==> src/rtl/alu_arbiter_if.sv <==
// alu_arbiter_if
//   Bundles every signal between the two requesters, the shared ALU, the
//   response consumer and the arbiter.
//
//   Handshake rule (identical for reqN and rsp): a transfer happens on the
//   rising clk edge where valid and ready are both high. The source holds
//   valid until that edge. Payload is only meaningful while valid is high and
//   is sampled only on the transfer edge. On the request side a source may
//   drop valid or change payload while it is not being accepted. On the
//   response side the arbiter keeps rsp_valid and its payload stable until
//   the transfer.
//
//   modport slave  : the arbiter side.
//   modport master : the environment side (requesters, ALU, consumer).
//   state_dbg      : arbiter FSM state, exported for checkers.
interface alu_arbiter_if;
  // requester 0
  logic        req0_valid;
  logic        req0_ready;
  logic [3:0]  req0_ctl;
  logic [31:0] req0_a;
  logic [31:0] req0_b;
  // requester 1
  logic        req1_valid;
  logic        req1_ready;
  logic [3:0]  req1_ctl;
  logic [31:0] req1_a;
  logic [31:0] req1_b;
  // shared ALU
  logic [3:0]  alu_ctl;
  logic [31:0] alu_a;
  logic [31:0] alu_b;
  logic [31:0] alu_out;
  logic        alu_zero;
  // response
  logic        rsp_valid;
  logic        rsp_ready;
  logic        rsp_id;
  logic [31:0] rsp_data;
  logic        rsp_zero;
  // debug
  logic [1:0]  state_dbg;

  modport slave (
    input  req0_valid, req0_ctl, req0_a, req0_b,
    input  req1_valid, req1_ctl, req1_a, req1_b,
    input  alu_out, alu_zero, rsp_ready,
    output req0_ready, req1_ready,
    output alu_ctl, alu_a, alu_b,
    output rsp_valid, rsp_id, rsp_data, rsp_zero,
    output state_dbg
  );

  modport master (
    output req0_valid, req0_ctl, req0_a, req0_b,
    output req1_valid, req1_ctl, req1_a, req1_b,
    output alu_out, alu_zero, rsp_ready,
    input  req0_ready, req1_ready,
    input  alu_ctl, alu_a, alu_b,
    input  rsp_valid, rsp_id, rsp_data, rsp_zero,
    input  state_dbg
  );
endinterface

==> src/rtl/alu_arbiter.sv <==
// alu_arbiter
//   Round-robin arbiter that shares one combinational ALU between two
//   requesters. Each accepted operation runs through three states:
//     IDLE  : the granted requester is accepted and its ctl/a/b are registered
//             onto the ALU inputs.
//     ISSUE : the ALU result and zero flag are captured.
//     RESP  : rsp_valid is held with a stable payload until rsp_ready.
//   After a response transfer the FSM spends one IDLE cycle without
//   accepting, so every operation takes at least four cycles.
//
//   Ports
//     clk  : rising-edge clock
//     rst  : asynchronous active-high reset
//     bus  : alu_arbiter_if.slave (requests, ALU connection, response, debug)
module alu_arbiter (
  input  logic          clk,
  input  logic          rst,
  alu_arbiter_if.slave  bus
);

  localparam logic [1:0] IDLE  = 2'd0;
  localparam logic [1:0] ISSUE = 2'd1;
  localparam logic [1:0] RESP  = 2'd2;

  logic [1:0]  state;
  logic        last_gnt;   // requester granted most recently
  logic        owner;      // requester that owns the operation in flight
  logic        cool;       // the IDLE cycle directly after a response
  logic [3:0]  alu_ctl_q;
  logic [31:0] alu_a_q;
  logic [31:0] alu_b_q;
  logic        rsp_valid_q;
  logic        rsp_id_q;
  logic [31:0] rsp_data_q;
  logic        rsp_zero_q;

  logic gnt0;
  logic gnt1;
  logic open;
  logic acc;

  // Requester 1 wins when it is the only one asking, or on a tie when
  // requester 0 was served last. Requester 0 wins every other case.
  always_comb begin
    gnt1 = bus.req1_valid & (~bus.req0_valid | ~last_gnt);
    gnt0 = bus.req0_valid & ~gnt1;
  end

  // rst is included so that both readies are low for the whole reset
  // pulse, even though the registered state is already IDLE.
  assign open           = (state == IDLE) & ~cool & ~rst;
  assign bus.req0_ready = open & gnt0;
  assign bus.req1_ready = open & gnt1;
  assign acc            = bus.req0_ready | bus.req1_ready;

  always_ff @(posedge clk or posedge rst) begin
    if (rst) begin
      state       <= IDLE;
      last_gnt    <= 1'b1;   // requester 0 wins the first tie
      owner       <= 1'b0;
      cool        <= 1'b0;
      alu_ctl_q   <= 4'b0000;
      alu_a_q     <= 32'd0;
      alu_b_q     <= 32'd0;
      rsp_valid_q <= 1'b0;
      rsp_id_q    <= 1'b0;
      rsp_data_q  <= 32'd0;
      rsp_zero_q  <= 1'b0;
    end else begin
      case (state)
        IDLE: begin
          cool <= 1'b0;
          if (acc) begin
            // Unknown ctl codes are passed through untouched.
            alu_ctl_q <= gnt1 ? bus.req1_ctl : bus.req0_ctl;
            alu_a_q   <= gnt1 ? bus.req1_a   : bus.req0_a;
            alu_b_q   <= gnt1 ? bus.req1_b   : bus.req0_b;
            owner     <= gnt1;
            last_gnt  <= gnt1;
            state     <= ISSUE;
          end
        end
        ISSUE: begin
          rsp_data_q  <= bus.alu_out;
          rsp_zero_q  <= bus.alu_zero;
          rsp_id_q    <= owner;
          rsp_valid_q <= 1'b1;
          state       <= RESP;
        end
        RESP: begin
          if (bus.rsp_ready) begin
            rsp_valid_q <= 1'b0;
            cool        <= 1'b1;
            state       <= IDLE;
          end
        end
        default: begin
          state <= IDLE;
        end
      endcase
    end
  end

  assign bus.alu_ctl   = alu_ctl_q;
  assign bus.alu_a     = alu_a_q;
  assign bus.alu_b     = alu_b_q;
  assign bus.rsp_valid = rsp_valid_q;
  assign bus.rsp_id    = rsp_id_q;
  assign bus.rsp_data  = rsp_data_q;
  assign bus.rsp_zero  = rsp_zero_q;
  assign bus.state_dbg = state;

endmodule

==> src/flat_wrapper.sv <==
// flat-port wrapper written by rule: the top's interface ports become plain ports
module alu_arbiter_flat 
  (clk, rst, bus_req0_valid, bus_req0_ctl, bus_req0_a, bus_req0_b, bus_req1_valid, bus_req1_ctl, bus_req1_a, bus_req1_b, bus_alu_out, bus_alu_zero, bus_rsp_ready, bus_req0_ready, bus_req1_ready, bus_alu_ctl, bus_alu_a, bus_alu_b, bus_rsp_valid, bus_rsp_id, bus_rsp_data, bus_rsp_zero, bus_state_dbg);
  alu_arbiter_if bus_i ();
  input  logic clk;
  input  logic rst;
  input wire logic [$bits(bus_i.req0_valid)-1:0] bus_req0_valid;
  input wire logic [$bits(bus_i.req0_ctl)-1:0] bus_req0_ctl;
  input wire logic [$bits(bus_i.req0_a)-1:0] bus_req0_a;
  input wire logic [$bits(bus_i.req0_b)-1:0] bus_req0_b;
  input wire logic [$bits(bus_i.req1_valid)-1:0] bus_req1_valid;
  input wire logic [$bits(bus_i.req1_ctl)-1:0] bus_req1_ctl;
  input wire logic [$bits(bus_i.req1_a)-1:0] bus_req1_a;
  input wire logic [$bits(bus_i.req1_b)-1:0] bus_req1_b;
  input wire logic [$bits(bus_i.alu_out)-1:0] bus_alu_out;
  input wire logic [$bits(bus_i.alu_zero)-1:0] bus_alu_zero;
  input wire logic [$bits(bus_i.rsp_ready)-1:0] bus_rsp_ready;
  output wire logic [$bits(bus_i.req0_ready)-1:0] bus_req0_ready;
  output wire logic [$bits(bus_i.req1_ready)-1:0] bus_req1_ready;
  output wire logic [$bits(bus_i.alu_ctl)-1:0] bus_alu_ctl;
  output wire logic [$bits(bus_i.alu_a)-1:0] bus_alu_a;
  output wire logic [$bits(bus_i.alu_b)-1:0] bus_alu_b;
  output wire logic [$bits(bus_i.rsp_valid)-1:0] bus_rsp_valid;
  output wire logic [$bits(bus_i.rsp_id)-1:0] bus_rsp_id;
  output wire logic [$bits(bus_i.rsp_data)-1:0] bus_rsp_data;
  output wire logic [$bits(bus_i.rsp_zero)-1:0] bus_rsp_zero;
  output wire logic [$bits(bus_i.state_dbg)-1:0] bus_state_dbg;
  assign bus_i.req0_valid = bus_req0_valid;
  assign bus_i.req0_ctl = bus_req0_ctl;
  assign bus_i.req0_a = bus_req0_a;
  assign bus_i.req0_b = bus_req0_b;
  assign bus_i.req1_valid = bus_req1_valid;
  assign bus_i.req1_ctl = bus_req1_ctl;
  assign bus_i.req1_a = bus_req1_a;
  assign bus_i.req1_b = bus_req1_b;
  assign bus_i.alu_out = bus_alu_out;
  assign bus_i.alu_zero = bus_alu_zero;
  assign bus_i.rsp_ready = bus_rsp_ready;
  assign bus_req0_ready = bus_i.req0_ready;
  assign bus_req1_ready = bus_i.req1_ready;
  assign bus_alu_ctl = bus_i.alu_ctl;
  assign bus_alu_a = bus_i.alu_a;
  assign bus_alu_b = bus_i.alu_b;
  assign bus_rsp_valid = bus_i.rsp_valid;
  assign bus_rsp_id = bus_i.rsp_id;
  assign bus_rsp_data = bus_i.rsp_data;
  assign bus_rsp_zero = bus_i.rsp_zero;
  assign bus_state_dbg = bus_i.state_dbg;
  alu_arbiter u_core (.clk(clk), .rst(rst), .bus(bus_i));
endmodule
==> config.mk <==
export PLATFORM = ihp-sg13g2
export DESIGN_NAME = alu_arbiter_flat
export DESIGN_NICKNAME = d
export VERILOG_FILES = /design/src/rtl/alu_arbiter_if.sv /design/src/rtl/alu_arbiter.sv /design/src/flat_wrapper.sv
export SDC_FILE = /design/constraint.sdc
export NUM_CORES = 1
export LEC_CHECK = 0
export ABC_CLOCK_PERIOD_IN_PS = 2300
export BUFFER_PORTS_ARGS = -buffer_cell sg13g2_buf_2
export CORE_AREA = 20 20 196 147
export DETAILED_ROUTE_END_ITERATION = 10
export DIE_AREA = 0 0 216 167
export GPL_ROUTABILITY_DRIVEN = 0
export GPL_TIMING_DRIVEN = 1
export HOLD_SLACK_MARGIN = 0.12
export PLACE_DENSITY_LB_ADDON = 0.1
export SLEW_MARGIN = 5
export SYNTH_ARGS = -nofsm -noshare
export SYNTH_HDL_FRONTEND = slang
export SYNTH_SLANG_ARGS = --single-unit
==> constraint.sdc <==
create_clock -name clk -period 2.3 [get_ports clk]
set_input_delay 0.345 -clock clk [delete_from_list [all_inputs] [get_ports clk]]
set_output_delay 0.345 -clock clk [all_outputs]
set_load 0.02 [all_outputs]
==> results of run 1 <==
==> synth_stat cells, types with 3 or more instances <==
library cell and number:
o21ai_1 70, nand3b_1 68, buf_2 19, a21oi_1 4, buf_4 4, buf_1 18
mux2_1 34, dfrbpq_1 108, inv_1 74, nor2_1 5, a22oi_1 69, buf_8 3
==> metrics by stage <==
stage / instance area, sq um / worst slack [ps] / hold WS [ps]
after detailed placement: 11900 / 652 / 283
after CTS: 12600 / 785 / 217
after floorplan: 9150 / 802 / 262
after global routing: 12600 / 623 / 194
final: 12600 / 832 / 235
after global placement: 11900 / 810 / 275
==> power groups by stage <==
stage | sequential (W) | combinational [W] | clock, W
finish | 0.00402 | 0.00257 | 0.00156
global route | 0.00408 | 0.00279 | 0.00165
CTS | 0.00403 | 0.00260 | 0.00159
detailed placement | 0.00404 | 0.00259 | 0
global placement | 0.00402 | 0.00255 | 0
floorplan | 0.00446 | 0.00103 | 0
==> worst max-delay path: cells and delay by family (launching register included) <==
| family | cells | cell delay [ps] |
|---|---|---|
| simple gates | 2 | 470 |
| flops | 1 | 240 |
| buf+inv | 1 | 110 |
==> registers in the layout (all words and copies together), names as in the netlist <==
signal                count
u_core.bus.alu_a         32
u_core.bus.alu_b         32
u_core.bus.rsp_data      32
u_core.bus.alu_ctl        4
u_core.bus.state_dbg      2
u_core.bus.rsp_id         1
u_core.bus.rsp_valid      1
u_core.bus.rsp_zero       1
u_core.cool               1
u_core.last_gnt           1
u_core.owner              1
==> worst max-delay path by stage <==
stage                                             start                                to  slack, ps  cells past startpoint
global placement                         bus_req1_valid  u_core.bus.alu_b[18]$_DFFE_PP0P_        810                      8
finish              u_core.bus.state_dbg[1]$_DFFE_PP0P_                    bus_req0_ready        830                      3
detailed placement                                  rst   u_core.bus.alu_a[9]$_DFFE_PP0P_        650                      7
global route        u_core.bus.state_dbg[1]$_DFFE_PP0P_   u_core.bus.alu_a[9]$_DFFE_PP0P_        620                      6
floorplan                                           rst   u_core.bus.alu_a[0]$_DFFE_PP0P_        800                      1
CTS                 u_core.bus.state_dbg[1]$_DFFE_PP0P_   u_core.bus.alu_a[9]$_DFFE_PP0P_        790                      6
==> per-layer routing <==
layer	GRT usage, %	up-vias
Metal2	22.6	2168
Metal3	15.9	73
Metal5	0	-
Metal1	-	2451
Metal4	0	4
==> kinds of logic after synthesis <==
logic type | Yosys count | synth area share, %
AO/OA/AOI/OAI | 144 | 15.7
buffers and inverters | 118 | 9.12
flip-flops | 108 | 57.8
multiplexers | 34 | 6.74
AND/OR/NAND/NOR | 79 | 10.6
==> cell type report <==
type                            instances  area [sq um]
Clock buffer                           17           749
Clock inverter                          4          21.8
Inverter                               74           405
Fill cell                            1140          8620
Multi-Input combinational cell        257          3030
Timing Repair Buffer                  361          3140
Sequential cell                       108          5290
==> out/metrics.cfg, run 1 <==
[drt]
drtAntennaViolNets = 0
highest_layer = Metal5
post_drt_wl_per_cell_microns = 32.0
metal3_length_microns = 12300
wl_microns = 26300
route.detailed.drc = 0
dr.pass1.iters = 4
drtIter0Drc = 234
wl_metal2_microns = 13600
drt-vias-per-instance = 5.72
vias = 4696
dr_wl_metal4_microns = 369

[grt]
grt_antenna_before_repair = 0
grt_usage_pct = 9.42
grt_max_degree = 17
grt_pass1_vias = 5139
grt_pass1_wl_microns = 38100
overflow = 0

[cells_and_area]
drive_above_1_share_pct = 36.7
layout_commonest_cell = buf_2
fin_util_pct = 59.4
layout.nets = 993
final_cell_mix = buf_2, dfrbpq_1, buf_1, inv_1, o21ai_1
final_cells = 821
n_antenna_cell = 0
area_delta_synth_final_pct = 38.0

[placed_design]
place.port_buffers = 280
placedCellCount = 800
post-dp-hpwl_microns = 22200

[pwr]
p_seq_share_pct = 49.3
swShare_pct = 28.3
pwr-share-clk_pct = 19.2
switchingPower_w = 0.00230
comb_power_share_pct = 31.5
ir_worst_vdd_mv = 9.09
cellLeakagePower_nw = 627
power.density_nw_per_um2 = 645
p_int_w = 0.00585
power_w = 0.00815

[clock_tree]
postCtsSetupRepairBufs = 0
cts.path.max_buffers = 2
cts-resized-gates = 0
clk_latency_ps = 300
path_clk_slew_ps = 30
numCtsBuffers = 17
cts.sinks = 108
cts_tree = done
htree_num_levels = 4
root_buffer = buf_8
postCtsHoldBufs = 0

[floorplanning]
dieHeight_microns = 167
initial_core_util_pct = 43.1
tapCellCount = 0
die_width_microns = 216
ioPinCount = 281
dieArea_sq_um = 36100
core_sq_um = 21300
std_cell_rows = 32

[synth]
ys_warn_count = 1
synth_top_area_share_pct = 57.8
synth_area_leaders = dfrbpq_1, nand3b_1, a22oi_1, o21ai_1, mux2_1
synth_seq_area_share_pct = 57.8
syn_nets = 657
yosysTopAreaCell = dfrbpq_1
synth.avg_cell_area_sq_um = 18.9
syn_area_sq_um = 9150
ys_ff_latch = 108
synthCells = 483
yosysUniqueCellTypes = 19
ys.flop_type = dfrbpq_1

[setup_path]
critPathLaunchType = flop
required_ps = 1960
slowest_delay_ps = 280
critPathMaxFanout = 7
end_kind = output pin
r2r-start = u_core.bus.state_dbg[1]$_DFFE_PP0P_
path_class = reg2out
worstReg2RegEnd = u_core.bus.alu_a[9]$_DFFE_PP0P_
cp.arrival_ps = 1120
reg2reg_slack_ps = 840
crit_chain = nor4_2 -> and3_1 -> buf_2
cp_slowest_cell = nor4_2
reg2regPathDepth = 6

[timing]
rsz0062_at_grt = false
slew-limit-headroom_pct = 85.5
worst_pin_slew_ps = 365
report.final.slew_viol_count = 0
fin_crit_sh_pct = 63.8
finalSetupViolCount = 0
drv_fanout = 1
fin_tns_setup_ps = 0
hold_viol_final = 0
fmax_mhz = 681
clock_skew_ps = 8.29
fin_crit_ps = 1470

[run]
maxCapViolCount = 0

[hold_path]
min_path_type = in2reg
holdPathEnd = u_core.bus.rsp_zero$_DFFE_PP0P_
hold_depth = 2
min_from = bus_alu_zero

[outcome]
failed_checks = fanout limit
outcome = finished with violations

Note: power is estimated with default switching activity, not from simulation.
==> run 2: changes to the inputs <==
- ABC_CLOCK_PERIOD_IN_PS: 2300 -> 1420
- CORE_AREA: 20 20 196 147 -> 20 20 188 141
- DIE_AREA: 0 0 216 167 -> 0 0 208 161
- clock period: 2.3 -> 1.42 ns (I/O delays scaled with it)
==> run 2 against run 1 <==
Net effect: the run still ends with fanout limit unresolved; critical endpoint unchanged; sequential cell count unchanged; clock power up 62%; register-to-register slack worse by 590 ps; power up 63%; non-clock buffer count up 39; hold slack worse by 84 ps.
==> out/metrics.cfg, run 2 (same netlist as run 1, synthesis figures left out) <==
[timing]
fin_crit_sh_pct = 90.8
rsz0062_at_grt = false  ; unchanged
fin_crit_ps = 1290
fin_tns_setup_ps = 0  ; unchanged
drv_fanout = 1  ; unchanged
hold_viol_final = 0  ; unchanged
clock_skew_ps = 3.18  ; was 8.29 ps
fmax_mhz = 776
finalSetupViolCount = 0  ; unchanged
slew-limit-headroom_pct = 90.8  ; was 85.5%
report.final.slew_viol_count = 0  ; unchanged
worst_pin_slew_ps = 232  ; was 365 ps

[grt]
grt_pass1_vias = 5302  ; was 5,139
grt_pass1_wl_microns = 38100  ; about the same
grt_antenna_before_repair = 0  ; unchanged
grt_usage_pct = 10.2  ; was 9.42%
overflow = 0  ; unchanged
grt_max_degree = 17  ; unchanged

[floorplanning]
core_sq_um = 19600  ; was 21,300 sq um
die_width_microns = 208  ; was 216 microns
dieHeight_microns = 161  ; was 167 microns
std_cell_rows = 31  ; was 32
tapCellCount = 0  ; unchanged
initial_core_util_pct = 46.6  ; was 43.1%
dieArea_sq_um = 33500  ; was 36,100 sq um
ioPinCount = 281  ; unchanged

[setup_path]
required_ps = 1210  ; was 1960 ps
critPathLaunchType = flop  ; unchanged
cp-startpoint = u_core.last_gnt$_DFFE_PP1P_  ; was u_core.bus.state_dbg[1]$_DFFE_PP0P_
reg2regPathDepth = 5  ; was 6
r2r-start = u_core.bus.state_dbg[1]$_DFFE_PP0P_  ; unchanged
cp.arrival_ps = 1080  ; was 1120 ps
end_kind = output pin  ; unchanged
crit_chain = nand2_1 -> buf_8 -> and3_1 -> buf_2  ; was nor4_2 -> and3_1 -> buf_2
path_class = reg2out  ; unchanged
worstReg2RegEnd = u_core.bus.alu_b[3]$_DFFE_PP0P_  ; was u_core.bus.alu_a[9]$_DFFE_PP0P_
critPathMaxFanout = 8  ; was 7
cp_slowest_cell = nand2_1  ; was nor4_2
reg2reg_slack_ps = 250  ; was 840 ps
slowest_delay_ps = 220  ; was 280 ps

[clock_tree]
cts_tree = done  ; unchanged
postCtsSetupRepairBufs = 0  ; unchanged
cts.path.max_buffers = 2  ; unchanged
clk_latency_ps = 300  ; about the same
cts.sinks = 108  ; unchanged
numCtsBuffers = 17  ; unchanged
path_clk_slew_ps = 30  ; about the same
cts-resized-gates = 0  ; unchanged
htree_num_levels = 4  ; unchanged
root_buffer = buf_8  ; unchanged

[pwr]
swShare_pct = 28.0  ; was 28.3%
p_int_w = 0.00959  ; was 0.00585 W
comb_power_share_pct = 32.3  ; was 31.5%
switchingPower_w = 0.00372  ; was 0.00230 W
pwr-share-clk_pct = 18.9  ; was 19.2%
p_seq_share_pct = 48.8  ; was 49.3%
power.density_nw_per_um2 = 999  ; was 645 nW/um^2
ir_worst_vdd_mv = 12.7  ; was 9.09 mV
cellLeakagePower_nw = 501  ; was 627 nW

[run]
maxCapViolCount = 0  ; unchanged

[hold_path]
holdPathEnd = u_core.bus.alu_a[4]$_DFFE_PP0P_  ; was u_core.bus.rsp_zero$_DFFE_PP0P_
min_path_type = in2reg  ; unchanged
min_from = bus_req1_a[4]  ; was bus_alu_zero
hold_depth = 3  ; was 2

[drt]
drt-vias-per-instance = 5.61  ; was 5.72
drtAntennaViolNets = 0  ; unchanged
metal3_length_microns = 11700  ; was 12,300 microns
wl_microns = 25900  ; was 26,300 microns
dr.pass1.iters = 4  ; unchanged
drtIter0Drc = 198  ; was 234
post_drt_wl_per_cell_microns = 30.2  ; was 32.0 microns
wl_metal2_microns = 13800  ; was 13,600 microns
dr_wl_metal4_microns = 393  ; was 369 microns
route.detailed.drc = 0  ; unchanged
vias = 4828  ; was 4,696

[cells_and_area]
fill_cells = 956  ; was 1,140
layout_commonest_cell = buf_2  ; unchanged
multi_input_area_sq_um = 3030  ; unchanged
n_antenna_cell = 0  ; unchanged
drive_above_1_share_pct = 36.4  ; was 36.7%
final_cell_mix = buf_2, dfrbpq_1, inv_1, buf_1, o21ai_1  ; was buf_2, dfrbpq_1, buf_1, inv_1, o21ai_1
area_delta_synth_final_pct = 45.7  ; was 38.0%
layout.nets = 1032  ; was 993
seq_area_sq_um = 5290  ; unchanged
fin_util_pct = 67.9  ; was 59.4%

[placed_design]
place.port_buffers = 280  ; unchanged
post-dp-hpwl_microns = 21300  ; was 22,200 microns

[outcome]
failed_checks = fanout limit  ; unchanged
outcome = finished with violations  ; unchanged

==> run 2: repair_timing <==
action / 4_1_cts / 5_1_grt
endpoints found under the setup margin: 0 / 0
hold buffers: 35 / 0
endpoints found under the hold margin: 35 / 0
==> run 2: cell type report <==
type                       count  share of cell area [%]
sequential                   108                    39.7
timing repair buffer         400                    28.8
multi-input combinational    257                    22.7
clock buffer                  17                    5.62
inverter                      74                    3.03
clock inverter                 4                   0.163
==> run 2: routing by layer <==
| layer | track usage (%) | part of all wire, % | vias up |
|---|---|---|---|
| Metal3 | 16.4 | 45 | 54 |
| Metal2 | 25.0 | 53 | 2244 |
| Metal4 | 0.317 | 1.5 | 0 |
| Metal1 | - | - | 2530 |
| Metal5 | 0 | 0 | - |
==> run 2: worst max path at each step <==
stage,end,cells past startpoint
2_1_floorplan,u_core.bus.alu_a[0]$_DFFE_PP0P_,1
4_1_cts,bus_req0_ready,4
6_report,bus_req0_ready,4
3_3_place_gp,u_core.bus.alu_b[8]$_DFFE_PP0P_,6
3_5_place_dp,u_core.bus.alu_a[22]$_DFFE_PP0P_,7
5_1_grt,bus_req0_ready,3
==> run 2: metrics by stage <==
| stage | std cells | hold slack [ps] | setup slack (ps) | power (W) | cell area (sq um) |
|---|---|---|---|---|---|
| 6_report | 860 | 151 | 131 | 0.0133 | 13300 |
| 3_3_place_gp | 804 | 276 | 233 | 0.0107 | 12000 |
| 5_1_grt | 860 | 131 | 39.0 | 0.0139 | 13300 |
| 3_5_place_dp | 804 | 277 | 181 | 0.0108 | 12000 |
| 2_1_floorplan | 483 | 262 | 53.5 | 0.00889 | 9150 |
| 4_1_cts | 860 | 129 | 112 | 0.0134 | 13300 |
==> run 2: worst max-delay path: cells and delay by family (launching register included) <==
kind          cells  cell delay, ps
flops             1             200
buf+inv           2             270
simple gates      2             330
==> run 2: power by group through the flow <==
stage,Combinational (W),Clock [W],Sequential (W)
after floorplan,0.00167,0,0.00722
after global placement,0.00420,0,0.00649
after detailed placement,0.00427,0,0.00651
after CTS,0.00433,0.00257,0.00650
after global routing,0.00465,0.00267,0.00660
final,0.00430,0.00252,0.00649
==> run 3: changes to the inputs <==
- PLACE_DENSITY_LB_ADDON: 0.1 -> 0.12
==> run 3 against run 2 <==
Net effect: the flow still finishes with violations (fanout limit); critical path depth grew 2; maximum frequency down 2.6%; routed wire length rose by 3.8%.
==> out/metrics.cfg, run 3 (same netlist as run 1, synthesis figures left out) <==
[cells_and_area]
final_cell_mix = buf_2, dfrbpq_1, buf_1, inv_1, o21ai_1  ; was buf_2, dfrbpq_1, inv_1, buf_1, o21ai_1
n_antenna_cell = 0  ; unchanged
layout.nets = 1042  ; was 1,032
drive_above_1_share_pct = 36.0  ; was 36.4%
layout_commonest_cell = buf_2  ; unchanged
fin_util_pct = 68.0  ; was 67.9%
area_delta_synth_final_pct = 45.8  ; was 45.7%

[clock_tree]
htree_num_levels = 4  ; unchanged
numCtsBuffers = 17  ; unchanged
cts_tree = done  ; unchanged
postCtsSetupRepairBufs = 0  ; unchanged
cts.sinks = 108  ; unchanged
root_buffer = buf_8  ; unchanged
clk_latency_ps = 300  ; about the same
path_clk_slew_ps = 30  ; about the same
cts.path.max_buffers = 2  ; unchanged

[timing]
slew-limit-headroom_pct = 90.5  ; was 90.8%
fin_crit_ps = 1320  ; was 1290 ps
fin_crit_sh_pct = 93.2  ; was 90.8%
finalSetupViolCount = 0  ; unchanged
report.final.slew_viol_count = 0  ; unchanged
fin_tns_setup_ps = 0  ; unchanged
drv_fanout = 1  ; unchanged
fmax_mhz = 756  ; was 776 MHz
rsz0062_at_grt = false  ; unchanged
clock_skew_ps = 4.69  ; was 3.18 ps
hold_viol_final = 0  ; unchanged
worst_pin_slew_ps = 237  ; was 232 ps

[floorplanning]
core_sq_um = 19600  ; unchanged
dieHeight_microns = 161  ; unchanged
initial_core_util_pct = 46.6  ; unchanged
ioPinCount = 281  ; unchanged
die_width_microns = 208  ; unchanged
std_cell_rows = 31  ; unchanged
dieArea_sq_um = 33500  ; unchanged
tapCellCount = 0  ; unchanged

[drt]
drtIter0Drc = 255  ; was 198
dr.pass1.iters = 4  ; unchanged
drtAntennaViolNets = 0  ; unchanged
post_drt_wl_per_cell_microns = 31.0  ; was 30.2 microns
drt-vias-per-instance = 5.70  ; was 5.61
vias = 4961  ; was 4,828
wl_microns = 26900  ; was 25,900 microns
route.detailed.drc = 0  ; unchanged

[setup_path]
cp-startpoint = bus_req1_valid  ; was u_core.last_gnt$_DFFE_PP1P_
critPathLaunchType = primary input  ; was flop
cp.arrival_ps = 1110  ; was 1080 ps
reg2regPathDepth = 5  ; unchanged
r2r-start = u_core.bus.state_dbg[0]$_DFFE_PP0P_  ; was u_core.bus.state_dbg[1]$_DFFE_PP0P_
worstReg2RegEnd = u_core.bus.alu_b[17]$_DFFE_PP0P_  ; was u_core.bus.alu_b[3]$_DFFE_PP0P_
critPathMaxFanout = 8  ; unchanged
required_ps = 1210  ; about the same
crit_end = bus_req1_ready  ; was bus_req0_ready
reg2reg_slack_ps = 230  ; was 250 ps
cp_slowest_cell = dlygate4sd3_1  ; was nand2_1
crit_chain = dlygate4sd3_1 -> buf_2 -> o21ai_1 -> buf_2 -> nor2_1 -> buf_2  ; was nand2_1 -> buf_8 -> and3_1 -> buf_2
path_class = in2out  ; was reg2out
cp_common_cell = buf_2
slowest_delay_ps = 360  ; was 220 ps
end_kind = output pin  ; unchanged

[grt]
grt_antenna_before_repair = 0  ; unchanged
grt_pass1_wl_microns = 39900  ; was 38,100 microns
grt_usage_pct = 10.7  ; was 10.2%
overflow = 0  ; unchanged
grt_max_degree = 17  ; unchanged
grt_pass1_vias = 5453  ; was 5,302

[placed_design]
post-dp-hpwl_microns = 21800  ; was 21,300 microns
place.port_buffers = 280  ; unchanged

[hold_path]
min_path_type = in2reg  ; unchanged

[pwr]
ir_worst_vdd_mv = 12.5  ; was 12.7 mV
power.density_nw_per_um2 = 1000  ; was 999 nW/um^2
cellLeakagePower_nw = 502  ; was 501 nW

[outcome]
failed_checks = fanout limit  ; unchanged
outcome = finished with violations  ; unchanged

[run]
maxCapViolCount = 0  ; unchanged

## run 3: per-layer routing
| layer | vias to the layer above | GRT usage (%) | wire (microns) |
|---|---|---|---|
| Metal5 | - | 0 | 11 |
| Metal4 | 2 | 0 | 422 |
| Metal3 | 93 | 17.1 | 11900 |
| Metal2 | 2318 | 26.5 | 14600 |
| Metal1 | 2548 | - | - |
## run 3: repair_timing
action	4_1_cts	5_1_grt
hold buffers	35	0
endpoints found under the setup margin	0	2
gates resized for setup	0	3
hold endpoints to repair	35	0
## run 3: how the worst min path moves through the flow
stage / startpoint / to / slack [ps] / cells after the start
after detailed placement: u_core.bus.alu_a[6]$_DFFE_PP0P_ / u_core.bus.alu_a[6]$_DFFE_PP0P_ / 280 / 2
after global placement: u_core.owner$_DFFE_PP0P_ / u_core.owner$_DFFE_PP0P_ / 270 / 2
after global routing: bus_req1_b[2] / u_core.bus.alu_b[2]$_DFFE_PP0P_ / 140 / 3
final: bus_req1_b[20] / u_core.bus.alu_b[20]$_DFFE_PP0P_ / 150 / 3
after CTS: bus_req1_ctl[3] / u_core.bus.alu_ctl[3]$_DFFE_PP0P_ / 120 / 3
after floorplan: u_core.owner$_DFFE_PP0P_ / u_core.owner$_DFFE_PP0P_ / 260 / 2
## run 3: stage by stage
step / setup slack (ps) / cells / total power (W) / cell area, sq um / hold slack (ps)
after global routing: 14.0 / 870 / 0.0140 / 13300 / 137
final: 96.8 / 870 / 0.0134 / 13300 / 152
after detailed placement: 144 / 814 / 0.0108 / 12000 / 281
after floorplan: 53.5 / 483 / 0.00889 / 9150 / 262
after CTS: 5.88 / 870 / 0.0134 / 13300 / 124
after global placement: 199 / 814 / 0.0107 / 12000 / 275
## run 3: worst max-delay path, delay by kind of cell
| kind | cells | cell delay (ps) |
|---|---|---|
| AOI/OAI and AO/OA | 1 | 100 |
| buffers and inverters | 4 | 740 |
| and+or+nand+nor | 1 | 70 |
## run 3: report_power, final
part,switching [W],internal (W)
clock network,0.000858,0.00169
registers,0.000502,0.00602
logic,0.00246,0.00187
total,0.00382,0.00958
## run 3: layout make-up
cell class	count	area (sq um)
sequential	108	5290
multi-input combinational	257	3030
timing repair buffer	410	3850
clock buffer	17	749
fill	950	6280
inverter	74	405
clock inverter	4	21.8
